### src/rtl/b_resp_arbiter.sv
// b_resp_arbiter: round-robin merge of N_SRC B-channel streams into one
// registered valid/ready output. Grants rotate only on accepted source beats,
// and the output register refills in the same cycle it drains so one beat per
// cycle is sustained.
module b_resp_arbiter #(
  parameter int N_SRC = 3,
  parameter int DW    = 10,
  localparam int SW   = (N_SRC > 1) ? $clog2(N_SRC) : 1
) (
  input  logic                  clk,
  input  logic                  rst,
  input  logic [N_SRC-1:0]      src_valid,
  input  logic [N_SRC*DW-1:0]   src_data,
  output logic [N_SRC-1:0]      src_ready,
  output logic                  out_valid,
  output logic [DW-1:0]         out_data,
  input  logic                  out_ready,
  output logic [SW-1:0]         out_src,
  output logic                  busy
);

  // Index space rounded up to a power of two so the winner index selects
  // the data array at its natural width; unused slots read as zero.
  localparam int NP = 1 << SW;

  logic [SW-1:0] r_ptr;
  logic          r_out_valid;
  logic [DW-1:0] r_out_data;
  logic [SW-1:0] r_out_src;

  logic [DW-1:0] w_data_arr [NP];
  logic [SW-1:0] w_winner;
  logic          w_found;
  logic          w_can_load;
  logic          w_load;
  logic [SW-1:0] w_ptr_next;

  genvar gi;
  generate
    for (gi = 0; gi < NP; gi++) begin : g_data
      if (gi < N_SRC) begin : g_real
        assign w_data_arr[gi] = src_data[gi*DW +: DW];
      end else begin : g_pad
        assign w_data_arr[gi] = '0;
      end
    end
  endgenerate

  // Winner search: scan from ptr upward with wrap; iterating from the
  // farthest offset down lets the nearest valid source overwrite the result.
  always_comb begin
    w_found  = 1'b0;
    w_winner = '0;
    for (int k = N_SRC - 1; k >= 0; k--) begin
      if (src_valid[SW'((int'(r_ptr) + k) % N_SRC)]) begin
        w_found  = 1'b1;
        w_winner = SW'((int'(r_ptr) + k) % N_SRC);
      end
    end
  end

  // The stage accepts a new beat when empty or when the held beat leaves now.
  // Reset suppresses every pop so nothing is taken from a source while the
  // output is being cleared.
  assign w_can_load = !r_out_valid || out_ready;
  assign w_load     = w_can_load && w_found && !rst;
  assign w_ptr_next = (w_winner == SW'(N_SRC - 1)) ? '0 : w_winner + SW'(1);

  generate
    for (gi = 0; gi < N_SRC; gi++) begin : g_ready
      assign src_ready[gi] = w_load && (w_winner == SW'(gi));
    end
  endgenerate

  assign out_valid = r_out_valid;
  assign out_data  = r_out_data;
  assign out_src   = r_out_src;
  assign busy      = r_out_valid | (|src_valid);

  // Output register and grant pointer: load on source handshake, empty on a
  // drain with no refill, otherwise hold (pointer moves only on a load).
  always_ff @(posedge clk or posedge rst) begin
    if (rst) begin
      r_ptr       <= '0;
      r_out_valid <= 1'b0;
      r_out_data  <= '0;
      r_out_src   <= '0;
    end else if (w_load) begin
      r_out_valid <= 1'b1;
      r_out_data  <= w_data_arr[w_winner];
      r_out_src   <= w_winner;
      r_ptr       <= w_ptr_next;
    end else if (r_out_valid && out_ready) begin
      r_out_valid <= 1'b0;
    end
  end

endmodule

### config.mk
export PLATFORM = asap7
export DESIGN_NAME = b_resp_arbiter
export DESIGN_NICKNAME = d
export VERILOG_FILES = /design/src/rtl/b_resp_arbiter.sv
export SDC_FILE = /design/constraint.sdc
export NUM_CORES = 1
export LEC_CHECK = 0
export ABC_AREA = 1
export BUFFER_PORTS_ARGS = -buffer_cell BUFx2_ASAP7_75t_R
export CORE_MARGIN = 1
export CORE_UTILIZATION = 51
export CORNER = WC
export DETAILED_ROUTE_END_ITERATION = 16
export PLACE_DENSITY = 0.81
export SYNTH_ARGS = -nofsm -noshare
export SYNTH_HDL_FRONTEND = slang
export SYNTH_SLANG_ARGS = --single-unit
### constraint.sdc
# times in ps, capacitances in fF
create_clock -name clk -period 540 [get_ports clk]
set_clock_uncertainty 5 [all_clocks]
set_input_delay 54 -clock clk [delete_from_list [all_inputs] [get_ports clk]]
set_output_delay 54 -clock clk [all_outputs]
set_load 1 [all_outputs]
==> key figures, run 1 <==
Timing
  – Max frequency: 1.938 GHz
  – Slew HR: 51.33%
  – Slew Limit Fails: 0
  – Measured slew at the worst slew-check pin: 155.7 ps
  – Tcrit/Tclk final: 95.58%
  – RSZ-0062 raised after global routing: no
  – Fin crit period: 516.1 ps
  – Final setup viols: 0
  – Setup_tns: 0 ps
  – Hold Worst Slack: 0.2042 ps
  – Final Hold Vio Count: 0

Setup path
  – RR Startpoint: r_ptr[0]$_DFFE_PP0P_
  – CP max stage cell: DFFASRHQNx1
  – CP arrival: 457 ps
  – FF-to-FF End: out_data[5]$_DFFE_PP0P_
  – R2R cell count: 8
  – Critical path class: flip-flop to output port
  – CP Launch Type: flip-flop
  – Crit end category: output port
  – Slowest stage delay, CP: 127 ps
  – Req. time, crit path: 481 ps
  – Critical-path cell list: INVx2 -> NAND3x1 -> INVx1 -> AOI21x1 -> AND2x2 -> BUFx2
  – Reg2reg setup slack: 71 ps
  – Critical Path Start: r_ptr[0]$_DFFE_PP0P_
  – Critical Path Fanout Max: 8

Place
  – Port Buffer Count: 52
  – DPL Wire Length: 308.4 µm
  – Placed inst area: 24.51 µm²
  – GP Congestion: 0.4884
  – Dpl cells: 253

Floorplan
  – IO Pins: 53
  – Die H: 8.217 µm
  – Rows: 22
  – Initial Utilization: 53.91%
  – Chip width: 8.217 µm
  – Die area: 67.52 µm²
  – Core area: 36.57 µm²

Clock network
  – CTS clk-pin slew, worst paths: 43 ps
  – Clock Latency Late Sink: 64 ps
  – CTS Buf Count: 3
  – Resize count post-CTS: 0
  – Root buffer cell: BUFx2
  – CTS tree: built
  – CTS HTree Levels: 1
  – CTS max path bufs: 2
  – Sink Count: 14

Power
  – Static Leak: 0.2222 µW
  – VDD IR max: 2.429 mV
  – Pwr Total: 180.1 µW
  – Power Dens Cells: 7168 mW/mm²

Finish
  – Fin cells: 259
  – Final Instance Area: 25.12 µm²
  – ANT cells: 0
  – Layout area overhead: 27.44%
  – Multi-input gate area: 11.36 µm²
  – Filler Cells Inserted: 205
  – Fraction of layout cells with a size suffix above 1: 50.23%
  – Register area: 5.307 µm²
  – Nets: 252

Global route
  – GR Util All Layers: 7.171%
  – Global-route wire length before repair: 614 µm
  – Grt total ovfl: 0
  – Vias in the first global route: 1504
  – Largest net degree at the start of global routing: 17

Drt
  – DRT M2 WL: 101 µm
  – Initial DRT Pass Iterations: 2
  – Mean routed wirelength per cell: 1.390 µm
  – DRC: 0
  – M4 WL: 27 µm
  – Drt total wl: 360 µm
  – Initial DRC count: 11
  – Vias per inst: 5.232
  – M3 WL: 195 µm
  – Antenna Nets Post-Route: 0
  – Routed vias: 1355

Logic synthesis
  – Post-Syn Area per Cell: 0.1332 µm²
  – Post-Syn Area: 19.71 µm²
  – Count of cell types in the netlist: 24
  – Sequential share of the synthesized area: 26.92%
  – Seq cells post-synth: 14
  – Yosys warning count: 1
  – Post-synthesis cell count: 148

Run
  – Max Cap Viol: 0

Status
  – Status: completed

Min path
  – Hold Crit Class: primary input to async pin
per-layer routing:
metal	track usage [%]	vias up	part of all wire, %
M4	2.150	36	7.5
M6	0	0	0
M2	12.08	699	28
M1	-	542	-
M5	4.575	0	10
M3	16.21	78	54
M7	0	-	0
how the worst max path moves through the flow:
stage | endpoint | slack [ps] | cells past startpoint
after floorplan | src_ready[0] | 130 | 7
after global placement | out_data[7]$_DFFE_PP0P_ | 71 | 8
after detailed placement | out_data[5]$_DFFE_PP0P_ | 61 | 9
after CTS | src_ready[0] | 3 | 6
after global routing | src_ready[0] | 6 | 6
final | src_ready[0] | 24 | 6
placed cells by master, fill, tap and decap left out, drive strengths merged:
master	netlist	routed
OA21	1	1
AND2	13	13
AO21	3	3
DFFASRHQN	14	14
NAND3	12	12
XOR2	1	1
TIEHI	1	14
OAI21	5	5
INV	41	41
AO22	1	1
NOR2	2	2
OR4	1	1
BUF	7	61
AOI21	13	13
NAND2	32	32
OR3	1	1
sequential cells by signal, indices dropped and copies added, names as in the netlist:
register	count
r_ptr	2
out_src	1
out_valid	1
out_data	10
worst max-delay path, delay by kind of cell, from the launching register on:
kind	cells	cell delay, ps
AOI/OAI and AO/OA	1	80
buffers and inverters	3	91
DFF	1	127
and+or+nand+nor	2	94
layout make-up:
| class | instances | share of cell area (%) |
|---|---|---|
| Sequential cell | 14 | 21.13 |
| Inverter | 41 | 7.545 |
| Timing Repair Buffer | 57 | 17.01 |
| Clock buffer | 4 | 1.567 |
| Tie cell | 14 | 2.438 |
| Tap cell | 44 | 5.107 |
| Multi-Input combinational cell | 85 | 45.21 |
kinds of logic (layout without fill, tap and decap cells):
| group | Yosys count | in the layout | share of synthesized area [%] |
|---|---|---|---|
| flip-flops | 14 | 14 | 26.92 |
| AO/OA/AOI/OAI | 23 | 23 | 13.24 |
| other | 1 | 14 | 0.2219 |
| AND/OR/NAND/NOR | 61 | 61 | 43.49 |
| buffers and inverters | 48 | 102 | 15.24 |
| XOR/XNOR | 1 | 1 | 0.8876 |
synthesized netlist by cell type, drive strengths merged:
cell / instances / area (µm²)
NAND2: 32 / 3.849
XOR2: 1 / 0.1750
BUF: 7 / 1.108
AO21: 3 / 0.2624
INV: 41 / 1.895
AO22: 1 / 0.1458
OA21: 1 / 0.1021
OR3: 1 / 0.08748
OAI21: 5 / 0.5832
TIEHI: 1 / 0.04374
OR4: 1 / 0.1021
AND2: 13 / 1.196
NOR2: 2 / 0.2333
DFFASRHQN: 14 / 5.307
NAND3: 12 / 3.106
AOI21: 13 / 1.516
timing repair:
action | in CTS | in global routing
hold buffers | 1 | 0
endpoints found under the hold margin | 1 | 0
setup buffers | 0 | 1
endpoints found under the setup margin | 0 | 1
stage by stage:
stage	util [%]	setup slack, ps
2_1_floorplan	-	130.4
3_3_place_gp	67.03	71.20
3_5_place_dp	67.03	60.93
4_1_cts	68.30	2.854
5_1_grt	68.70	5.518
6_report	68.70	23.87
power by group:
part	total (µW)	internal, µW	switching [µW]
logic	117	50.1	67.1
registers	45.0	40.0	4.94
clock network	17.6	9.31	8.33
total	180	99.4	80.4
(Power assumes the default switching activity.)
==> inputs of run 2 (changes only) <==
Settings changed: REMOVE_ABC_BUFFERS from default to 1.
==> run 2 against run 1 <==
  * Combinational power about the same
  * Power decreased by 1.0%
  * Largest cell class unchanged
  * Die area unchanged
  * Highest routed layer unchanged
  * Count of clock-buffer cells in the layout unchanged
==> key figures, run 2 (synthesized netlist as in run 1, its figures left out) <==
Drt
  – Routed vias: 1330 (-1.8%)
  – Mean routed wirelength per cell: 1.369 µm (-1.5%)
  – M4 WL: 30 µm (+11%)
  – Initial DRC count: 14 (+3)
  – Drt total wl: 356 µm (-1.1%)
  – Vias per inst: 5.115 (-2.2%)
  – M3 WL: 170 µm (-13%)
  – DRC: 0 (unchanged)
  – Initial DRT Pass Iterations: 3 (+1)
  – DRT M2 WL: 124 µm (+23%)
  – Antenna Nets Post-Route: 0 (unchanged)

Place
  – GP Congestion: 0.4858 (-0.53%)
  – DPL Wire Length: 311.1 µm (+0.88%)
  – Placed inst area: 24.63 µm² (+0.48%)
  – Port Buffer Count: 52 (unchanged)

Setup path
  – CP max stage cell: DFFASRHQNx1
  – Critical path class: flip-flop to output port
  – FF-to-FF End: out_data[1]$_DFFE_PP0P_
  – Critical Path Fanout Max: 5 (-3)
  – Reg2reg setup slack: 74 ps (+2 ps)
  – R2R cell count: 8 (unchanged)
  – RR Startpoint: r_ptr[0]$_DFFE_PP0P_
  – CP arrival: 459 ps (+2 ps)
  – Critical-path cell list: NAND3x1 -> AOI21x1 -> OAI21x1 -> NOR2x2 -> AND2x2 -> BUFx2
  – Slowest stage delay, CP: 145 ps (+19 ps)
  – Req. time, crit path: 481 ps (about the same)
  – CP Launch Type: flip-flop
  – Crit end category: output port

Power
  – Static Leak: 0.2202 µW (-0.91%)
  – Pwr Total: 178.2 µW (-1.0%)
  – Power Dens Cells: 7102 mW/mm² (-0.92%)
  – VDD IR max: 2.148 mV (-12%)

Timing
  – Slew Limit Fails: 0 (unchanged)
  – Final setup viols: 0 (unchanged)
  – Final Hold Vio Count: 0 (unchanged)
  – Measured slew at the worst slew-check pin: 126.7 ps (-29.04 ps)
  – Slew HR: 60.40% (+9.1 points)
  – Max frequency: 1.932 GHz (-0.31%)
  – Tcrit/Tclk final: 95.87% (+0.29 points)
  – Setup_tns: 0 ps (unchanged)
  – Fin crit period: 517.7 ps (+1.589 ps)
  – RSZ-0062 raised after global routing: no

Global route
  – GR Util All Layers: 7.075% (-0.096 points)
  – Grt total ovfl: 0 (unchanged)
  – Largest net degree at the start of global routing: 17 (unchanged)
  – Global-route wire length before repair: 613 µm (-0.16%)
  – Vias in the first global route: 1465 (-2.6%)

Floorplan
  – Die area: 67.52 µm² (unchanged)
  – Die H: 8.217 µm (unchanged)
  – Initial Utilization: 53.91% (unchanged)
  – IO Pins: 53 (unchanged)
  – Rows: 22 (unchanged)
  – Chip width: 8.217 µm (unchanged)
  – Core area: 36.57 µm² (unchanged)

Finish
  – Commonest non-fill, non-tap cells in the layout: BUFx2, INVx1, NAND2x2
  – Largest register FFs: 10 (unchanged)
  – Layout area overhead: 27.29%
  – Nets: 253 (+0.40%)
  – Fraction of layout cells with a size suffix above 1: 50.46% (+0.23 points)
  – Commonest non-fill, non-tap cell in the layout: BUFx2
  – ANT cells: 0 (unchanged)
  – Final Instance Area: 25.09 µm² (-0.12%)

Clock network
  – CTS HTree Levels: 1 (unchanged)
  – CTS tree: built
  – Postcts setup bufs: 0 (unchanged)
  – Sink Count: 14 (unchanged)
  – CTS Buf Count: 3 (unchanged)
  – CTS max path bufs: 2 (unchanged)
  – Clock Latency Late Sink: 63 ps (about the same)
  – CTS clk-pin slew, worst paths: 42 ps (about the same)
  – Root buffer cell: BUFx2

Min path
  – Hold Crit Class: primary input to flip-flop
  – Hold path startpoint: src_data[26]
  – Hold Crit Endpoint: out_data[6]$_DFFE_PP0P_
  – Hold Crit Depth: 3

Status
  – Status: completed

Run
  – Max Cap Viol: 0 (unchanged)
==> run 2: worst max-delay path by stage <==
stage | startpoint | to | slack [ps]
2_1_floorplan | r_ptr[1]$_DFFE_PP0P_ | out_data[0]$_DFFE_PP0P_ | 53
3_3_place_gp | r_ptr[1]$_DFFE_PP0P_ | out_data[1]$_DFFE_PP0P_ | 82
3_5_place_dp | r_ptr[0]$_DFFE_PP0P_ | out_data[1]$_DFFE_PP0P_ | 76
4_1_cts | r_ptr[1]$_DFFE_PP0P_ | src_ready[0] | 19
5_1_grt | r_ptr[1]$_DFFE_PP0P_ | src_ready[0] | 0.7
6_report | r_ptr[1]$_DFFE_PP0P_ | src_ready[0] | 22
==> run 2: final cells by class <==
class | count | area (µm²)
Clock buffer | 4 | 0.3937
Timing Repair Buffer | 58 | 4.243
Sequential cell | 14 | 5.307
Tie cell | 14 | 0.6124
Multi-Input combinational cell | 85 | 11.36
Fill cell | 192 | 11.47
Tap cell | 44 | 1.283
Inverter | 41 | 1.895
==> run 2: routing by layer <==
layer / share of wire, % / up-vias / GRT usage [%]
M3: 48 / 74 / 14.11
M4: 8.4 / 28 / 2.396
M6: 0 / 0 / 0
M2: 35 / 683 / 14.29
M5: 8.7 / 0 / 4.059
M7: 0 / - / 0
M1: - / 545 / -
==> run 2: metrics by stage <==
step / setup slack [ps] / utilization [%] / hold slack, ps / std cells
after floorplan: 52.52 / - / 41.52 / 154
after global placement: 82.30 / 67.34 / 68.20 / 255
after detailed placement: 76.30 / 67.34 / 68.81 / 255
after CTS: 19.11 / 68.62 / 11.57 / 260
after global routing: 0.7008 / 68.62 / 10.59 / 260
final: 22.28 / 68.62 / 12.69 / 260
==> run 2: where the power goes <==
group	internal (µW)	total (µW)	switching, µW
combinational	48.5	114	65.2
clock	9.30	17.3	8.02
sequential	40.0	46.9	6.87
total	97.8	178	80.1
==> run 2: critical path, delay by kind of cell (launching register included) <==
| family | cells | cell delay (ps) |
|---|---|---|
| flip-flops | 1 | 145 |
| AO/OA/AOI/OAI | 2 | 61 |
| buffers and inverters | 1 | 30 |
| AND/OR/NAND/NOR | 3 | 159 |
==> run 2: repair_timing <==
item | 4_1_cts | 5_1_grt
resized for setup | 0 | 0
hold buffers | 1 | 0
setup endpoints to repair | 0 | 0
endpoints found under the hold margin | 1 | 0
==> inputs of run 3 (changes only) <==
Settings changed: ABC_AREA 1 to default, CORE_UTILIZATION 51 to 47.
==> run 3 against run 2 <==
  * Global-route usage up 0.77 points
  * Synthesized cell count down 32%
  * Routed wire length shrank 8.4%
  * Via count down 7.2%
  * Final area fell by 25%
  * Die area is 19% lower
  * Largest power group unchanged
==> key figures, run 3 <==
Status
  – Status: completed

Setup path
  – Reg2reg setup slack: 149 ps (+75 ps)
  – CP max stage cell: DFFASRHQNx1
  – RR Startpoint: r_ptr[1]$_DFFE_PP0P_
  – Crit end category: output port
  – FF-to-FF End: out_data[6]$_DFFE_PP0P_
  – Critical Path Fanout Max: 12 (+7)
  – Critical-path cell list: INVx4 -> AO21x1 -> AO221x1 -> AND3x1 -> BUFx2
  – WP buf/inv: 2 (+1)
  – R2R cell count: 5 (-3)
  – CP arrival: 415 ps (-44 ps)
  – Req. time, crit path: 481 ps (about the same)
  – CP Launch Type: flip-flop
  – Slowest stage delay, CP: 116 ps (-29 ps)
  – Critical path class: flip-flop to output port
  – CP top delay family: compound AO/OA/AOI/OAI gates

Timing
  – Final Hold Vio Count: 0 (unchanged)
  – Fin crit period: 473.6 ps (-44.13 ps)
  – Measured slew at the worst slew-check pin: 157.7 ps (+30.96 ps)
  – Setup_tns: 0 ps (unchanged)
  – Slew HR: 50.73% (-9.7 points)
  – Hold Worst Slack: 23.73 ps (+11.04 ps)
  – Tcrit/Tclk final: 87.70% (-8.2 points)
  – Max frequency: 2.112 GHz (+9.3%)
  – RSZ-0062 raised after global routing: no
  – Final setup viols: 0 (unchanged)
  – Slew Limit Fails: 0 (unchanged)

Clock network
  – CTS Buf Count: 3 (unchanged)
  – Hold-fix buffers, CTS: 0 (-1)
  – Postcts setup bufs: 0 (unchanged)
  – CTS max path bufs: 2 (unchanged)
  – CTS clk-pin slew, worst paths: 38 ps (-4 ps)
  – Sink Count: 14 (unchanged)
  – CTS tree: built
  – Resize count post-CTS: 0 (unchanged)
  – Clock Latency Late Sink: 61 ps (-2 ps)
  – CTS HTree Levels: 1 (unchanged)
  – Root buffer cell: BUFx2

Finish
  – Layout area overhead: 37.90%
  – Nets: 201 (-21%)
  – Commonest non-fill, non-tap cell in the layout: BUFx2
  – Fin cells: 201 (-23%)
  – Largest register FFs: 10 (unchanged)
  – Commonest non-fill, non-tap cells in the layout: BUFx2, INVx1, DFFASRHQNx1, TIEHIx1
  – ANT cells: 0 (unchanged)
  – Fraction of layout cells with a size suffix above 1: 55.83% (+5.4 points)

Floorplan
  – Initial Utilization: 49.66% (-4.3 points)
  – Rows: 19 (-14%)
  – Core area: 27.43 µm² (-25%)
  – Die H: 7.382 µm (-10%)
  – Die area: 54.49 µm² (-19%)
  – Chip width: 7.382 µm (-10%)
  – IO Pins: 53 (unchanged)

Logic synthesis
  – Count of cell types in the netlist: 20 (-17%)
  – Post-synthesis cell count: 101 (-32%)
  – Ys flop type: DFFASRHQNx1
  – Area fraction of the dominant cell type after synthesis: 38.97% (+12 points)
  – Post-synthesis async set-or-reset flop share: 100.0% (unchanged)
  – Post-Syn Area: 13.62 µm² (-31%)
  – Largest cells by area after synthesis: DFFASRHQNx1, AO221x1, AO22x2
  – Sequential share of the synthesized area: 38.97% (+12 points)
  – Seq cells post-synth: 14 (unchanged)
  – Post-Syn Area per Cell: 0.1348 µm² (+1.2%)
  – List of most frequent post-synthesis cells: INVx1, DFFASRHQNx1, AND2x2, AO221x1, OA21x2
  – Cell with the most instances after synthesis: INVx1
  – Yosys warning count: 1 (unchanged)
  – Synth area leader: DFFASRHQNx1

Drt
  – Vias per inst: 6.139 (+20%)
  – Initial DRT Pass Iterations: 4 (+1)
  – M3 WL: 147 µm (-14%)
  – DRC: 0 (unchanged)
  – Routed vias: 1234 (-7.2%)
  – Drt total wl: 326 µm (-8.4%)
  – Initial DRC count: 38 (+24)
  – Top Layer Used: M5
  – Antenna Nets Post-Route: 0 (unchanged)
  – DRT M2 WL: 98 µm (-21%)
  – Mean routed wirelength per cell: 1.622 µm (+18%)
  – M4 WL: 49 µm (+63%)

Place
  – GP Congestion: 0.5150 (+6.0%)
  – DPL Wire Length: 268.2 µm (-14%)
  – Port Buffer Count: 52 (unchanged)
  – Dpl cells: 198 (-22%)

Min path
  – Hold Crit Depth: 3 (unchanged)
  – Hold path startpoint: out_ready
  – Hold Crit Endpoint: out_valid$_DFFE_PP0P_
  – Hold Crit Class: primary input to flip-flop

Global route
  – Largest net degree at the start of global routing: 16 (-1)
  – Vias in the first global route: 1272 (-13%)
  – GR Util All Layers: 7.842% (+0.77 points)
  – Grt total ovfl: 0 (unchanged)
  – Global-route wire length before repair: 526 µm (-14%)

Power
  – Sw frac: 33.43% (-12 points)
  – P_int: 52.17 µW (-47%)
  – Combinational fraction of design power: 46.7% (-17 points)
  – Power Dens Cells: 4187 mW/mm² (-41%)
  – P_sw: 26.28 µW (-67%)
  – VDD IR max: 2.497 mV (+16%)
  – Reg power frac: 38.7% (+12 points)
  – Static Leak: 0.1752 µW (-20%)
  – Clock network power share: 14.7% (+5.0 points)
  – Pwr Total: 78.63 µW (-56%)

Run
  – Max Cap Viol: 0 (unchanged)
==> run 3: tightest hold or removal path: stages <==
cell and delay [ps]:
BUFx2 21, NOR2x1 15, AO21x1 28
==> run 3: worst max path at each step <==
stage / from / end / slack, ps / depth (start not counted)
final: r_ptr[1]$_DFFE_PP0P_ / src_ready[0] / 66 / 5
after global placement: r_ptr[1]$_DFFE_PP0P_ / src_ready[0] / 151 / 5
after CTS: r_ptr[1]$_DFFE_PP0P_ / src_ready[0] / 66 / 5
after floorplan: r_ptr[1]$_DFFE_PP0P_ / out_data[0]$_DFFE_PP0P_ / 179 / 5
after global routing: r_ptr[1]$_DFFE_PP0P_ / src_ready[0] / 46 / 5
after detailed placement: r_ptr[1]$_DFFE_PP0P_ / src_ready[0] / 143 / 5
==> run 3: logic make-up (layout without fill, tap and decap cells) <==
family / Yosys count / count (layout) / share of synthesized area [%]
compound gates: 41 / 41 / 37.37
buf+inv: 25 / 74 / 10.49
flops: 14 / 14 / 38.97
other cells: 1 / 14 / 0.3212
simple gates: 20 / 20 / 12.85
==> run 3: power groups by stage <==
stage | registers (µW) | logic, µW | clock network, µW
after global routing | 30.6 | 38.8 | 12.5
after floorplan | 30.7 | 24.4 | 0
after detailed placement | 31.0 | 36.8 | 0
final | 30.4 | 36.7 | 11.5
after global placement | 30.8 | 36.3 | 0
after CTS | 30.4 | 37.0 | 11.7
==> run 3: layout make-up <==
| type | count | area [µm²] |
|---|---|---|
| flip-flops and latches | 14 | 5.307 |
| repair buffers | 53 | 3.864 |
| fillers | 158 | 8.646 |
| multi-input cells | 61 | 6.838 |
| clock buffers | 3 | 0.2187 |
| tie cells | 14 | 0.6124 |
| well taps | 38 | 1.108 |
| inverters | 18 | 0.8311 |
==> run 3: layer usage <==
layer  up-vias  global-route usage, %
M5           0                  4.323
M3         109                  15.33
M6           0                      0
M4          34                  3.591
M7           -                      0
M2         624                  15.42
M1         467                      -
==> run 3: per-stage QoR <==
stage	setup WS [ps]	area, µm²	utilization [%]
4_1_cts	66.49	18.78	68.47
3_5_place_dp	143.2	18.56	67.68
6_report	66.41	18.78	68.47
2_1_floorplan	179.1	13.59	-
3_3_place_gp	150.7	18.56	67.68
5_1_grt	46.46	18.78	68.47
